<file path="config.mk">
export PLATFORM = asap7
export DESIGN_NAME = pair_sequencer
export DESIGN_NICKNAME = d
export VERILOG_FILES = /design/src/rtl/pair_seq_pkg.sv /design/src/rtl/seq_addr_counter.sv /design/src/rtl/pair_sequencer.sv
export SDC_FILE = /design/constraint.sdc
export NUM_CORES = 1
export LEC_CHECK = 0
export ABC_AREA = 0
export BUFFER_PORTS_ARGS = -buffer_cell BUFx2_ASAP7_75t_R
export CAP_MARGIN = 15
export CORE_AREA = 2 2 6.3 6.5
export CORNER = BC
export CTS_CLUSTER_SIZE = 28
export DETAILED_ROUTE_END_ITERATION = 7
export DIE_AREA = 0 0 8.3 8.5
export GPL_ROUTABILITY_DRIVEN = 0
export PLACE_DENSITY = 0.73
export RECOVER_POWER = 50
export SETUP_SLACK_MARGIN = 5.0
export SLEW_MARGIN = 0
export SYNTH_ARGS = -nofsm -noshare
export SYNTH_HDL_FRONTEND = slang
export SYNTH_SLANG_ARGS = --single-unit
</file>
<file path="constraint.sdc">
# times in ps, capacitances in fF
create_clock -name clock -period 298 [get_ports clock]
set_input_delay 0 -clock clock [delete_from_list [all_inputs] [get_ports clock]]
set_output_delay 0 -clock clock [all_outputs]
set_load 5 [all_outputs]
</file>
<file path="src/rtl/pair_seq_pkg.sv">
// Shared definitions for the pair sequencer: state encoding and default MemoryA address width.
package pair_seq_pkg;

  localparam int DEFAULT_A_AW = 3;

  typedef enum logic [2:0] {
    IDLE   = 3'd0,
    LOAD   = 3'd1,
    FETCH0 = 3'd2,
    FETCH1 = 3'd3,
    DONE   = 3'd4
  } seqState_t;

endpackage

</file>
<file path="src/rtl/seq_addr_counter.sv">
// Address counter with synchronous active-low reset, synchronous clear and increment enable.
// Incrementing past the all-ones value wraps to zero.
module seq_addr_counter #(
  parameter int W = 3
) (
  input  logic         clock,
  input  logic         reset,
  input  logic         clear,
  input  logic         inc,
  output logic [W-1:0] count
);

  always_ff @(posedge clock) begin
    if (!reset || clear) begin
      count <= '0;
    end else if (inc) begin
      count <= count + 1'b1;
    end
  end

endmodule

</file>
<file path="src/rtl/pair_sequencer.sv">
// Loads MemoryA sequentially, then walks it in (even, odd) pairs, writing one MemoryB word per pair.
// Optional feature macro: PAIR_SEQ_ABORT_EN adds an abort input that cancels a run in progress.
module pair_sequencer
  import pair_seq_pkg::*;
#(
  parameter  int A_AW = DEFAULT_A_AW,
  localparam int B_AW = A_AW - 1
) (
  input  logic            clock,
  input  logic            reset,
  input  logic            start,
  input  logic            dataValid,
`ifdef PAIR_SEQ_ABORT_EN
  input  logic            abort,
`endif
  output logic            wea,
  output logic [A_AW-1:0] addressA,
  output logic            ffEn,
  output logic            web,
  output logic [B_AW-1:0] addressB,
  output logic            busy,
  output logic            done
);

  localparam logic [A_AW-1:0] A_LAST = {A_AW{1'b1}};
  localparam logic [B_AW-1:0] B_LAST = {B_AW{1'b1}};

  seqState_t stateReg, stateNext;
  logic      incA, incB, clearAddr;
  logic      abortHit;

`ifdef PAIR_SEQ_ABORT_EN
  assign abortHit = abort && (stateReg == LOAD || stateReg == FETCH0 || stateReg == FETCH1);
`else
  assign abortHit = 1'b0;
`endif

  always_ff @(posedge clock) begin
    if (!reset) begin
      stateReg <= IDLE;
    end else begin
      stateReg <= stateNext;
    end
  end

  always_comb begin
    stateNext = stateReg;
    wea       = 1'b0;
    ffEn      = 1'b0;
    web       = 1'b0;
    incA      = 1'b0;
    incB      = 1'b0;
    clearAddr = 1'b0;
    case (stateReg)
      IDLE: begin
        clearAddr = 1'b1;
        if (start) stateNext = LOAD;
      end
      LOAD: begin
        if (dataValid) begin
          wea  = 1'b1;
          incA = 1'b1;
          if (addressA == A_LAST) stateNext = FETCH0;
        end
      end
      FETCH0: begin
        ffEn      = 1'b1;
        incA      = 1'b1;
        stateNext = FETCH1;
      end
      FETCH1: begin
        web  = 1'b1;
        incA = 1'b1;
        incB = 1'b1;
        stateNext = (addressB == B_LAST) ? DONE : FETCH0;
      end
      DONE: begin
        clearAddr = 1'b1;
        stateNext = IDLE;
      end
      default: begin
        clearAddr = 1'b1;
        stateNext = IDLE;
      end
    endcase
    if (abortHit) begin
      stateNext = IDLE;
      wea       = 1'b0;
      ffEn      = 1'b0;
      web       = 1'b0;
      incA      = 1'b0;
      incB      = 1'b0;
      clearAddr = 1'b1;
    end
    // Strobes are held low while reset is asserted, whatever state is still registered.
    if (!reset) begin
      wea  = 1'b0;
      ffEn = 1'b0;
      web  = 1'b0;
    end
  end

  assign busy = reset && (stateReg != IDLE);
  assign done = reset && (stateReg == DONE);

  seq_addr_counter #(.W(A_AW)) addrACounter (
    .clock (clock),
    .reset (reset),
    .clear (clearAddr),
    .inc   (incA),
    .count (addressA)
  );

  seq_addr_counter #(.W(B_AW)) addrBCounter (
    .clock (clock),
    .reset (reset),
    .clear (clearAddr),
    .inc   (incB),
    .count (addressB)
  );

endmodule

</file>
Word level (Yosys, flattened, before mapping) --
Cells that the tools add are included.
Word-level totals: bits in registers 8, latch bits 0, bits in writable memories 0, memory bits (read-only) 0, bits of input ports 4, output and inout bits 10, word-level logic and storage cells 37, memories 0
Operators by class: $add $sub $neg 2, $mul 0, divide/modulo/power cells 0, magnitude comparators 0, equal/unequal tests 9, shift-type cells 0, multiplexer cells 14, bitwise operators 0, reductions and logical operators 9
Operator list (number):
- 3-bit two-way mux | 4
- 3-bit case mux with 4 select lines | 1
- 1-bit two-way mux | 8
- 3-bit by 2-bit == test with 1-bit output, second input constant | 2
- 3-bit == test, second input constant | 2
- 2-bit != test, second input constant | 3
- 3-bit by 1-bit adder with 3-bit output, second input constant | 1
- 3-bit by 1-bit == test with 1-bit output, second input constant | 1
- 3-bit zero test | 1
- 3-bit AND reduction | 1
- 3-bit nonzero test | 1
- 3-bit OR reduction | 1
- 2-bit by 1-bit adder with 2-bit output, second input constant | 1
- 2-bit == test, second input constant | 1
- 1-bit logical AND | 2
- 1-bit case mux with 2 select lines | 1
- 2-bit OR reduction | 1
- 1-bit zero test | 1
- 1-bit logical OR | 1

Logic depth before layout (Yosys ltp) --
Gate-level depths: netlist of run 1.
depth after elaboration 4, gate-level depth with buffers 5, mapped depth without buffers 4

Cells and area by module --
From an unflattened synthesis of run 1, not the netlist that was laid out.
Second synthesis, totals: cell total of the unflattened synthesis 54, area total of the unflattened synthesis 6.707 µm²
Modules (own cells, without submodules):
- pair_sequencer | instances 1, cells each 26, area each 3.091 µm², seq. area each 0.875 µm²
- seq_addr_counter at addrACounter | instances 1, cells each 17, area each 2.260 µm², seq. area each 0.875 µm²
- seq_addr_counter at addrBCounter | instances 1, cells each 11, area each 1.356 µm², seq. area each 0.583 µm²

Least setup slack after synthesis of run 1 --
No wires, ideal clock.
kind reg2reg, from reg addrACounter.count[1], to reg addrACounter.count[2], library setup time 15.2 ps, arrival time 124.9 ps, required time 282.8 ps, path slack 157.9 ps, stages on the path, launching flop included 5, buffers on the path 0, clock period less this slack 140.1 ps, cell sequence DFFHQNx1 > INVx1 > AND3x1 > AO21x1 > AND3x2
On the way: cells in the longest elaborated chain, start to end 1
RTL lines:
- from (decl) | line seq_addr_counter.sv:10 | output logic [W-1:0] count
- from (signal assigned) | line seq_addr_counter.sv:17 | count <= count + 1'b1;
- 3-bit by 1-bit adder with 3-bit output | line seq_addr_counter.sv:17
Every way passes these cells. A chain may end at the register's enable or synchronous reset.

Worst setup path in the final report of run 1 --
from reg stateReg[1], to out web
On the way: cells in the longest elaborated chain, start to end 3
RTL lines:
- from (decl) | line pair_sequencer.sv:28 | seqState_t stateReg, stateNext;
- from (signal assigned) | line pair_sequencer.sv:42 | stateReg <= stateNext;
- 3-bit by 2-bit == test with 1-bit output | line pair_sequencer.sv:54 | case (stateReg)
- 1-bit two-way mux | line pair_sequencer.sv:54
- 1-bit two-way mux | line pair_sequencer.sv:96 | if (!reset) begin
- to (decl) | line pair_sequencer.sv:19 | output logic web,
Every way passes these cells.

==> flow_metrics.tcl, run 1 <==
set metrics [dict create \
    place_ws_ps 139 \
    ff2ff_path_depth 4 \
    synth.distinct_cells 22 \
    cp.arrival_ps 166 \
    rr_endpoint "addrACounter.count[0]$_SDFFE_PP0P_" \
    m3_usage_pct 5.22 \
    relSlewSlack_pct 77.9 \
    min_period_ps 166 \
    worst_pin_slew_ps 70.7 \
    end_kind "output pin" \
    grt_max_degree 13 \
    drc 0 \
    hpwl_um 121 \
    synthArstFlopShare_pct 0 \
    clock-sinks 8 \
    clk_latency_ps 27 \
    synthTopCellsByArea "DFFHQNx1 33%, AND3x1 8.8%, NAND2x1 7.5%, OA21x2 5.8%, OR4x1 5.8%" \
    ctsRootBufferMaster "BUFx2" \
    min_from "start" \
    yosysSeqAreaShare_pct 33.4 \
    fin_setup_tns_ps 0 \
    period_share_pct 55.8 \
    syn_inst 60 \
    synth.top_cells.by_count "8 x DFFHQNx1, 8 x INVx1, 7 x AND3x1, 6 x NAND2x1" \
    cts_resized 0 \
    cts_hold_buf 1 \
    outcome "finished, final reports clean" \
    ios 14 \
    hold_depth 3 \
    cts_buffer_depth 2 \
    hp-class "in -> reg" \
    regToRegStartpoint "stateReg[1]$_SDFFE_PN0P_" \
    avgSynthCellArea_um2 0.116 \
    routed_wl_um 144 \
    fp.dieW_um 8.30 \
    min_to "stateReg[0]$_SDFFE_PN0P_" \
    routedWlPerCell_um 1.36 \
    maxSlewViolCount 0 \
    gr-total-overflow 0 \
    rows 16 \
    synth_seq_cells 8 \
    final_nets 80 \
    clk_pin_slew_ps 12 \
    yosysWarnings 1 \
    tritoncts "done" \
    worst-r2r-setup-slack_ps 144 \
    ctsHtreeMaxLevel 1 \
    ant_nets 0 \
    syn2layout_area_growth_pct 26.3 \
    diodes 0 \
    p_leak_uw 0.00522 \
    start_util_pct 38.4 \
    crit_fanout 12 \
    max_freq_mhz 6020 \
    hold_viol 0 \
    die_y_um 8.50 \
    drtPass1Iterations 2 \
    peakVddDrop_mv 2.49 \
    grt_use_total_pct 2.71 \
    dp_cells 102 \
    synth_top_area_share_pct 33.4 \
    synth_largest_area_cell "DFFHQNx1" \
    num_vias 555 \
    busiest_layer "M2" \
    startpoint_type "flip-flop" \
    ys.flop_type "DFFHQNx1" \
    worst_slack_ps 132 \
    grt_first_pass_wirelength_um 237 \
    synth_area_um2 6.98 \
    drive_gt1_share_pct 39.2 \
    synth_nets 64 \
    core-area_um2 18.2 \
    grt_util_m2_pct 5.34 \
    port_buffers 13 \
    numCtsBuffers 3 \
    vias_per_cell 5.24 \
    grt_setup_unrepaired "no" \
    postCtsSetupBuffers 0 \
    grt_pass1_vias 527 \
    crit_required_ps 298 \
    use_m4_pct 1.52 \
    worst_hold_slack_ps 3.62 \
    die_area_um2 70.6 \
    power_density_nw_per_um2 12000 \
    max_cap_viol_count 0 \
    clock_skew_ps 1.20 \
    finalNonFillerCells 106 \
    crit_type "reg -> out" \
    setup_viol 0 \
    drtIter0Drc 13 \
]
[metrics by stage]
step	power, uW	util, %	area [um^2]
2_1_floorplan	75.6	-	6.98
3_3_place_gp	79.1	47.0	8.54
3_5_place_dp	79.2	47.0	8.54
4_1_cts	106	48.6	8.84
5_1_grt	110	48.5	8.82
6_report	105	48.5	8.82
[cells by family after synthesis]
logic type | after synthesis | share of synthesized area, %
and+or+nand+nor | 28 | 37.4
AOI/OAI and AO/OA | 10 | 14.8
DFF | 8 | 33.4
buffers and inverters | 13 | 12.1
xor gates and xnor gates | 1 | 2.30
[flip-flops by register name, summed over array words and instances (netlist names)]
register,count
addrBCounter.count,2
addrACounter.count,3
stateReg,3
[critical path: stages (launching register included)]
cell      delay, ps
DFFHQNx1         62
INVx1            25
AND4x2           29
BUFx2            20
[metal layers]
layer / wire length [um] / up-vias
M6: 0 / 0
M5: 11 / 0
M2: 56 / 280
M7: 0 / -
M3: 66 / 30
M4: 10 / 11
M1: - / 234
[where the power goes]
group | internal [uW] | total [uW] | switching (uW)
clock | 13.5 | 27.4 | 13.9
combinational | 13.8 | 28.7 | 14.8
sequential | 43.9 | 49.4 | 5.53
[layout by cell type, fill, tap and decap left out]
cell type,n
AND2x2,1
AND3x1,7
AND3x2,1
AND4x1,2
AND4x2,1
AND5x1,1
AO21x1,2
AO21x2,1
BUFx2,17
DFFHQNx1,8
INVx1,9
INVx6,1
NAND2x1,6
NOR2x1,3
OA211x2,2
OA21x2,4
OAI21x1,1
OR3x1,2
OR4x1,4
XNOR2x2,1
[cell type report]
cell class | instances | area [um^2]
clock buffers | 3 | 0.219
fillers | 109 | 9.37
inverters | 10 | 0.510
multi-input cells | 39 | 3.81
flip-flops and latches | 8 | 2.33
well taps | 32 | 0.933
repair buffers | 14 | 1.02
[worst max-delay path by stage]
stage,startpoint,to,slack (ps),cells after the start
6_report,stateReg[1]$_SDFFE_PN0P_,web,132,3
5_1_grt,stateReg[1]$_SDFFE_PN0P_,web,126,3
4_1_cts,stateReg[1]$_SDFFE_PN0P_,web,132,3
3_5_place_dp,stateReg[1]$_SDFFE_PN0P_,addrACounter.count[0]$_SDFFE_PP0P_,139,4
3_3_place_gp,stateReg[1]$_SDFFE_PN0P_,addrACounter.count[0]$_SDFFE_PP0P_,142,4
2_1_floorplan,addrACounter.count[1]$_SDFFE_PP0P_,addrACounter.count[2]$_SDFFE_PP0P_,158,4
No activity file was read; power rests on OpenSTA's default activity.
==> run 2: changes to the inputs <==
--- a/config.mk
+++ b/config.mk
@@ -5,14 +5,14 @@
 export SDC_FILE = /design/constraint.sdc
 export NUM_CORES = 1
 export LEC_CHECK = 0
-export ABC_AREA = 0
+export ABC_AREA = 1
 export BUFFER_PORTS_ARGS = -buffer_cell BUFx2_ASAP7_75t_R
 export CAP_MARGIN = 15
-export CORE_AREA = 2 2 6.3 6.5
+export CORE_AREA = 2 2 6.6 6.8
 export CORNER = BC
 export CTS_CLUSTER_SIZE = 28
 export DETAILED_ROUTE_END_ITERATION = 7
-export DIE_AREA = 0 0 8.3 8.5
+export DIE_AREA = 0 0 8.6 8.8
 export GPL_ROUTABILITY_DRIVEN = 0
 export PLACE_DENSITY = 0.73
 export RECOVER_POWER = 50
==> constraint.sdc (replaced) <==
# times in ps, capacitances in fF
create_clock -name clock -period 140 [get_ports clock]
set_input_delay 0 -clock clock [delete_from_list [all_inputs] [get_ports clock]]
set_output_delay 0 -clock clock [all_outputs]
set_load 5 [all_outputs]
==> run 2 against run 1 <==
Effect of this change: the run now ends with negative setup slack unresolved; combinational power grew to 3.1 times the previous value; final area grew 32%; power grew 140%; clock skew increased by 0.95 ps; wire length rose by 5.6%; sequential share of layout area is 6.1 points lower; sequential cell count unchanged.
==> flow_metrics.tcl, run 2 <==
set metrics [dict create \
    grt_pass1_vias 612 \
    violations "negative setup slack" \
    min_period_ps 145 \
    vias_per_cell 4.64 \
    regToRegStartpoint "stateReg[1]$_SDFFE_PN0P_" \
    core-area_um2 20.8 \
    outcome "complete, but fails checks" \
    worst_pin_slew_ps 34.4 \
    syn_inst 61 \
    wl_m2_um 62 \
    synth.distinct_cells 21 \
    syn2layout_area_growth_pct 50.6 \
    num_vias 589 \
    drive_gt1_share_pct 62.4 \
    route.m3.wl_um 70 \
    synth_largest_area_cell "DFFHQNx1" \
    synthTopCellsByArea "DFFHQNx1 30%, NAND3x1 8.3%, NOR2x2 7.5%, INVx1 6.2%, OAI21x1 6.0%" \
    grt_first_pass_wirelength_um 265 \
    yosysSeqAreaShare_pct 30.1 \
    rows 17 \
    routedWlPerCell_um 1.20 \
    end_kind "output pin" \
    synth_top_area_share_pct 30.1 \
    ctsHtreeMaxLevel 1 \
    largest_registers "addrACounter.count (3), stateReg (3), addrBCounter.count (2)" \
    min_to "stateReg[1]$_SDFFE_PN0P_" \
    p_comb_share_pct 34.8 \
    cts_buffer_depth 2 \
    die_area_um2 75.7 \
    rr_endpoint "addrBCounter.count[1]$_SDFFE_PP0P_" \
    grt_setup_unrepaired "yes" \
    max_freq_mhz 6880 \
    ant_nets 0 \
    p_leak_uw 0.00811 \
    fp.dieW_um 8.60 \
    numCtsBuffers 3 \
    ctsRootBufferMaster "BUFx2" \
    power_density_nw_per_um2 22000 \
    start_util_pct 37.3 \
    period_share_pct 104 \
    maxSlewViolCount 0 \
    yosysMostFrequentCell "INVx1" \
    drtIter0Drc 3 \
    hold_viol 0 \
    ios 14 \
    gr-total-overflow 0 \
    final_common_cell "BUFx3" \
    p_sw_uw 83.2 \
    routed_wl_um 152 \
    tritoncts "done" \
    clk_pin_slew_ps 14 \
    worst-r2r-setup-slack_ps -1 \
    switching_share_pct 32.4 \
    clock_skew_ps 2.15 \
    wl_m4_um 15 \
    hp-class "in -> reg" \
    p_int_uw 174 \
    hpwl_um 119 \
    synth.top_cells.by_count "11 x INVx1, 8 x DFFHQNx1" \
    clkPwrFrac_pct 27.4 \
    drc 0 \
    grt_use_total_pct 2.74 \
    ff2ff_path_depth 5 \
    relSlewSlack_pct 89.2 \
    drtPass1Iterations 2 \
    cp.arrival_ps 145 \
    startpoint_type "flip-flop" \
    hold_depth 4 \
    synth_nets 65 \
    clock-sinks 8 \
    clk_latency_ps 29 \
    worst_slack_ps -5.44 \
    yosysWarnings 1 \
    crit_type "reg -> out" \
    peakVddDrop_mv 5.91 \
    crit_fanout 4 \
    grt_max_degree 7 \
    diodes 0 \
    port_buffers 13 \
    synth_area_um2 7.76 \
    synthArstFlopShare_pct 0 \
    final_nets 98 \
    synth_seq_cells 8 \
    place_ws_ps -1.79 \
    min_from "start" \
    setup_viol 5 \
    max_cap_viol_count 0 \
    ys.flop_type "DFFHQNx1" \
    crit_required_ps 140 \
    avgSynthCellArea_um2 0.127 \
    die_y_um 8.80 \
    final_cell_mix "16 x BUFx3, 13 x BUFx2, 8 x INVx1, 5 x DFFHQNx1" \
    final_util_pct 56.1 \
    pwr-share-seq_pct 37.8 \
]
==> run 2: metrics by stage <==
| stage | std cells | instance area (um^2) | power [uW] | setup TNS (ps) | hold WS (ps) |
|---|---|---|---|---|---|
| global route | 127 | 11.7 | 265 | -51.8 | 6.21 |
| floorplan | 61 | 7.79 | 154 | -0.0159 | 2.84 |
| detailed placement | 112 | 10.0 | 168 | -2.49 | 24.7 |
| CTS | 126 | 11.6 | 257 | -16.5 | 5.64 |
| finish | 127 | 11.7 | 257 | -15.9 | 6.21 |
| global placement | 112 | 10.0 | 167 | 0 | 24.9 |
==> run 2: worst max path at each step <==
stage | cells after the start | endpoint | from
6_report | 5 | done | stateReg[1]$_SDFFE_PN0P_
5_1_grt | 5 | done | stateReg[1]$_SDFFE_PN0P_
4_1_cts | 5 | done | stateReg[1]$_SDFFE_PN0P_
3_5_place_dp | 5 | addrACounter.count[1]$_SDFFE_PP0P_ | stateReg[2]$_SDFFE_PN0P_
3_3_place_gp | 5 | addrACounter.count[1]$_SDFFE_PP0P_ | stateReg[2]$_SDFFE_PN0P_
2_1_floorplan | 6 | addrBCounter.count[1]$_SDFFE_PP0P_ | stateReg[1]$_SDFFE_PN0P_
==> run 2: power groups by stage <==
stage | Sequential [uW] | Clock [uW] | Combinational [uW]
2_1_floorplan | 98.1 | 0 | 56.0
3_3_place_gp | 99.9 | 0 | 67.6
3_5_place_dp | 99.8 | 0 | 68.1
4_1_cts | 97.1 | 70.9 | 88.8
5_1_grt | 97.3 | 75.1 | 93.2
6_report | 97.2 | 70.4 | 89.4
==> run 2: logic make-up after synthesis <==
kind of cell    after synthesis  synth area share [%]
compound gates               10                  14.5
xor+xnor                      2                  4.14
buf+inv                      14                  9.96
flops                         8                  30.1
simple gates                 27                  41.4
==> run 2: area by class of cell <==
class                   instances  area, um^2
fillers                       118        9.14
repair buffers                 29        2.64
flip-flops and latches          8        2.38
clock buffers                   4       0.292
multi-input cells              39        4.71
inverters                      13       0.671
well taps                      34       0.991
==> run 2: metal layers <==
metal,part of all wire (%),GRT usage [%],up-vias
M5,2.6,1.20,0
M3,46,5.09,26
M4,9.9,1.69,10
M1,-,-,257
M2,41,5.43,296
M7,0,0,-
M6,0,0,0
==> run 2: worst max-delay path, stage by stage (launching register included) <==
cell	delay, ps
DFFHQNx2	52
NAND2x1	17
BUFx3	16
INVx2	4
AND3x1	10
BUFx3	16
==> run 2: what timing repair did <==
item | in CTS | in global routing
pin swaps | 9 | 3
resized for setup | 18 | 0
setup buffers | 9 | 1
hold endpoints to repair | 2 | 0
endpoints found under the setup margin | 9 | 11
cloned | 0 | 0
hold buffers | 1 | 0
==> run 3: changes to the inputs <==
--- a/config.mk
+++ b/config.mk
@@ -8,13 +8,13 @@
 export ABC_AREA = 1
 export BUFFER_PORTS_ARGS = -buffer_cell BUFx2_ASAP7_75t_R
 export CAP_MARGIN = 15
-export CORE_AREA = 2 2 6.6 6.8
+export CORE_AREA = 2 2 6.2 6.4
 export CORNER = BC
 export CTS_CLUSTER_SIZE = 28
 export DETAILED_ROUTE_END_ITERATION = 7
-export DIE_AREA = 0 0 8.6 8.8
+export DIE_AREA = 0 0 8.2 8.4
 export GPL_ROUTABILITY_DRIVEN = 0
-export PLACE_DENSITY = 0.73
+export PLACE_DENSITY = 0.83
 export RECOVER_POWER = 50
 export SETUP_SLACK_MARGIN = 5.0
 export SLEW_MARGIN = 0
==> run 3 against run 2 <==
Effect of this change: the run still ends with negative setup slack unresolved; count of clock-buffer cells in the layout down 1; non-clock buffer count fell by 4; critical path depth fell by 1; highest routed layer unchanged.
==> flow_metrics.tcl, run 3 (synthesis gave the netlist of run 2 again) <==
set metrics [dict create \
    outcome "complete, but fails checks" \
    violations "negative setup slack" \
    routed_wl_um 149 \
    worst_pin_slew_ps 34.8 \
    die_area_um2 68.9 \
    crit_type "reg -> out" \
    clk_pin_slew_ps 12 \
    port_buffers 13 \
    drtIter0Drc 9 \
    grt_use_total_pct 2.81 \
    hold_viol 0 \
    max_freq_mhz 6980 \
    hpwl_um 123 \
    peakVddDrop_mv 5.13 \
    crit_required_ps 140 \
    worst_hold_slack_ps 7.70 \
    critPathBufInv 2 \
    maxSlewViolCount 0 \
    grt_max_degree 8 \
    drive_gt1_share_pct 58.0 \
    core-area_um2 16.6 \
    cts_buffer_depth 2 \
    ctsHtreeMaxLevel 1 \
    start_util_pct 46.7 \
    max_cap_viol_count 0 \
    grt_pass1_vias 596 \
    ios 14 \
    relSlewSlack_pct 89.1 \
    crit_chain "BUFx3 > NAND3x1 > NOR2x1 > BUFx2" \
    ff2ff_path_depth 5 \
    num_vias 572 \
    period_share_pct 102 \
    clock_skew_ps 1.57 \
    routedWlPerCell_um 1.26 \
    tritoncts "done" \
    clk_latency_ps 28 \
    final_nets 94 \
    regToRegStartpoint "stateReg[1]$_SDFFE_PN0P_" \
    drc 0 \
    crit_family "flip-flops" \
    path_depth 4 \
    worst-r2r-setup-slack_ps 0.4 \
    crit_fanout 3 \
    drtPass1Iterations 2 \
    worst_slack_ps -3.24 \
    rr_endpoint "addrBCounter.count[1]$_SDFFE_PP0P_" \
    final_common_cell "BUFx2" \
    startpoint_type "flip-flop" \
    p_leak_uw 0.00746 \
    ctsRootBufferMaster "BUFx2" \
    finalNonFillerCells 118 \
    die_y_um 8.40 \
    diodes 0 \
    slowest_delay_ps 50 \
    fp.dieW_um 8.20 \
    ant_nets 0 \
    power_uw 237 \
    slowest_stage "DFFHQNx2" \
    clock-sinks 8 \
    rows 15 \
    setup_viol 4 \
    grt_setup_unrepaired "yes" \
    cp.arrival_ps 143 \
    numCtsBuffers 3 \
    end_kind "output pin" \
    syn2layout_area_growth_pct 42.1 \
    final_cell_mix "13 x BUFx2, 11 x BUFx3, 9 x INVx1, 5 x DFFHQNx1" \
    crit_end "wea" \
    power_density_nw_per_um2 21500 \
    final_util_pct 66.3 \
    largest_registers "addrACounter.count (3), stateReg (3), addrBCounter.count (2)" \
    gr-total-overflow 0 \
    grt_first_pass_wirelength_um 248 \
    crit_start "stateReg[1]$_SDFFE_PN0P_" \
    hp-class "in -> reg" \
    dp_cells 108 \
    min_period_ps 143 \
    vias_per_cell 4.85 \
]
run 3: how the worst min path moves through the flow:
stage / start / to / slack, ps / cells after the start
after global routing: reset / stateReg[2]$_SDFFE_PN0P_ / 7 / 3
final: reset / stateReg[2]$_SDFFE_PN0P_ / 8 / 3
after detailed placement: reset / stateReg[2]$_SDFFE_PN0P_ / 25 / 2
after CTS: reset / stateReg[2]$_SDFFE_PN0P_ / 7 / 3
after global placement: reset / stateReg[2]$_SDFFE_PN0P_ / 25 / 2
after floorplan: reset / stateReg[0]$_SDFFE_PN0P_ / 3 / 2
run 3: metrics by stage:
step / instance area (um^2) / worst slack (ps) / setup TNS [ps]
2_1_floorplan: 7.79 / -0.0159 / -0.0159
3_3_place_gp: 9.90 / 1.07 / 0
3_5_place_dp: 9.90 / 0.399 / 0
4_1_cts: 11.0 / -3.31 / -7.27
5_1_grt: 11.0 / -6.76 / -25.9
6_report: 11.0 / -3.24 / -7.08
run 3: per-layer routing:
layer	vias up	global-route usage, %	routed length [um]
M1	248	-	-
M2	292	4.91	53
M3	20	5.73	74
M4	12	1.36	12
M5	0	1.78	9
M6	0	0	0
M7	-	0	0
run 3: worst register-to-register path, delay by kind of cell (launching register included):
family,cells,stage delay [ps]
AO/OA/AOI/OAI,1,18
buffers and inverters,1,15
flip-flops,1,50
AND/OR/NAND/NOR,3,48
run 3: repair_timing:
item                                   CTS  global route
hold buffers                             1             0
setup buffers                            6             0
setup endpoints to repair                7            10
pin swaps                                7             5
endpoints found under the hold margin    2             0
resized for setup                       12             2
run 3: cell type report:
| cell class | count | area [um^2] |
|---|---|---|
| sequential | 8 | 2.38 |
| timing repair buffer | 25 | 2.25 |
| multi-input combinational | 39 | 4.65 |
| inverter | 13 | 0.656 |
| clock buffer | 3 | 0.219 |
| tap | 30 | 0.875 |
| fill | 92 | 5.60 |
run 3: where the power goes:
part,total (uW),leakage (uW),switching [uW],internal [uW]
clock,57.9,0.000130,29.2,28.7
combinational,82.8,0.00589,44.1,38.7
sequential,96.7,0.00144,4.69,92.0
total,237,0.00746,78.0,159
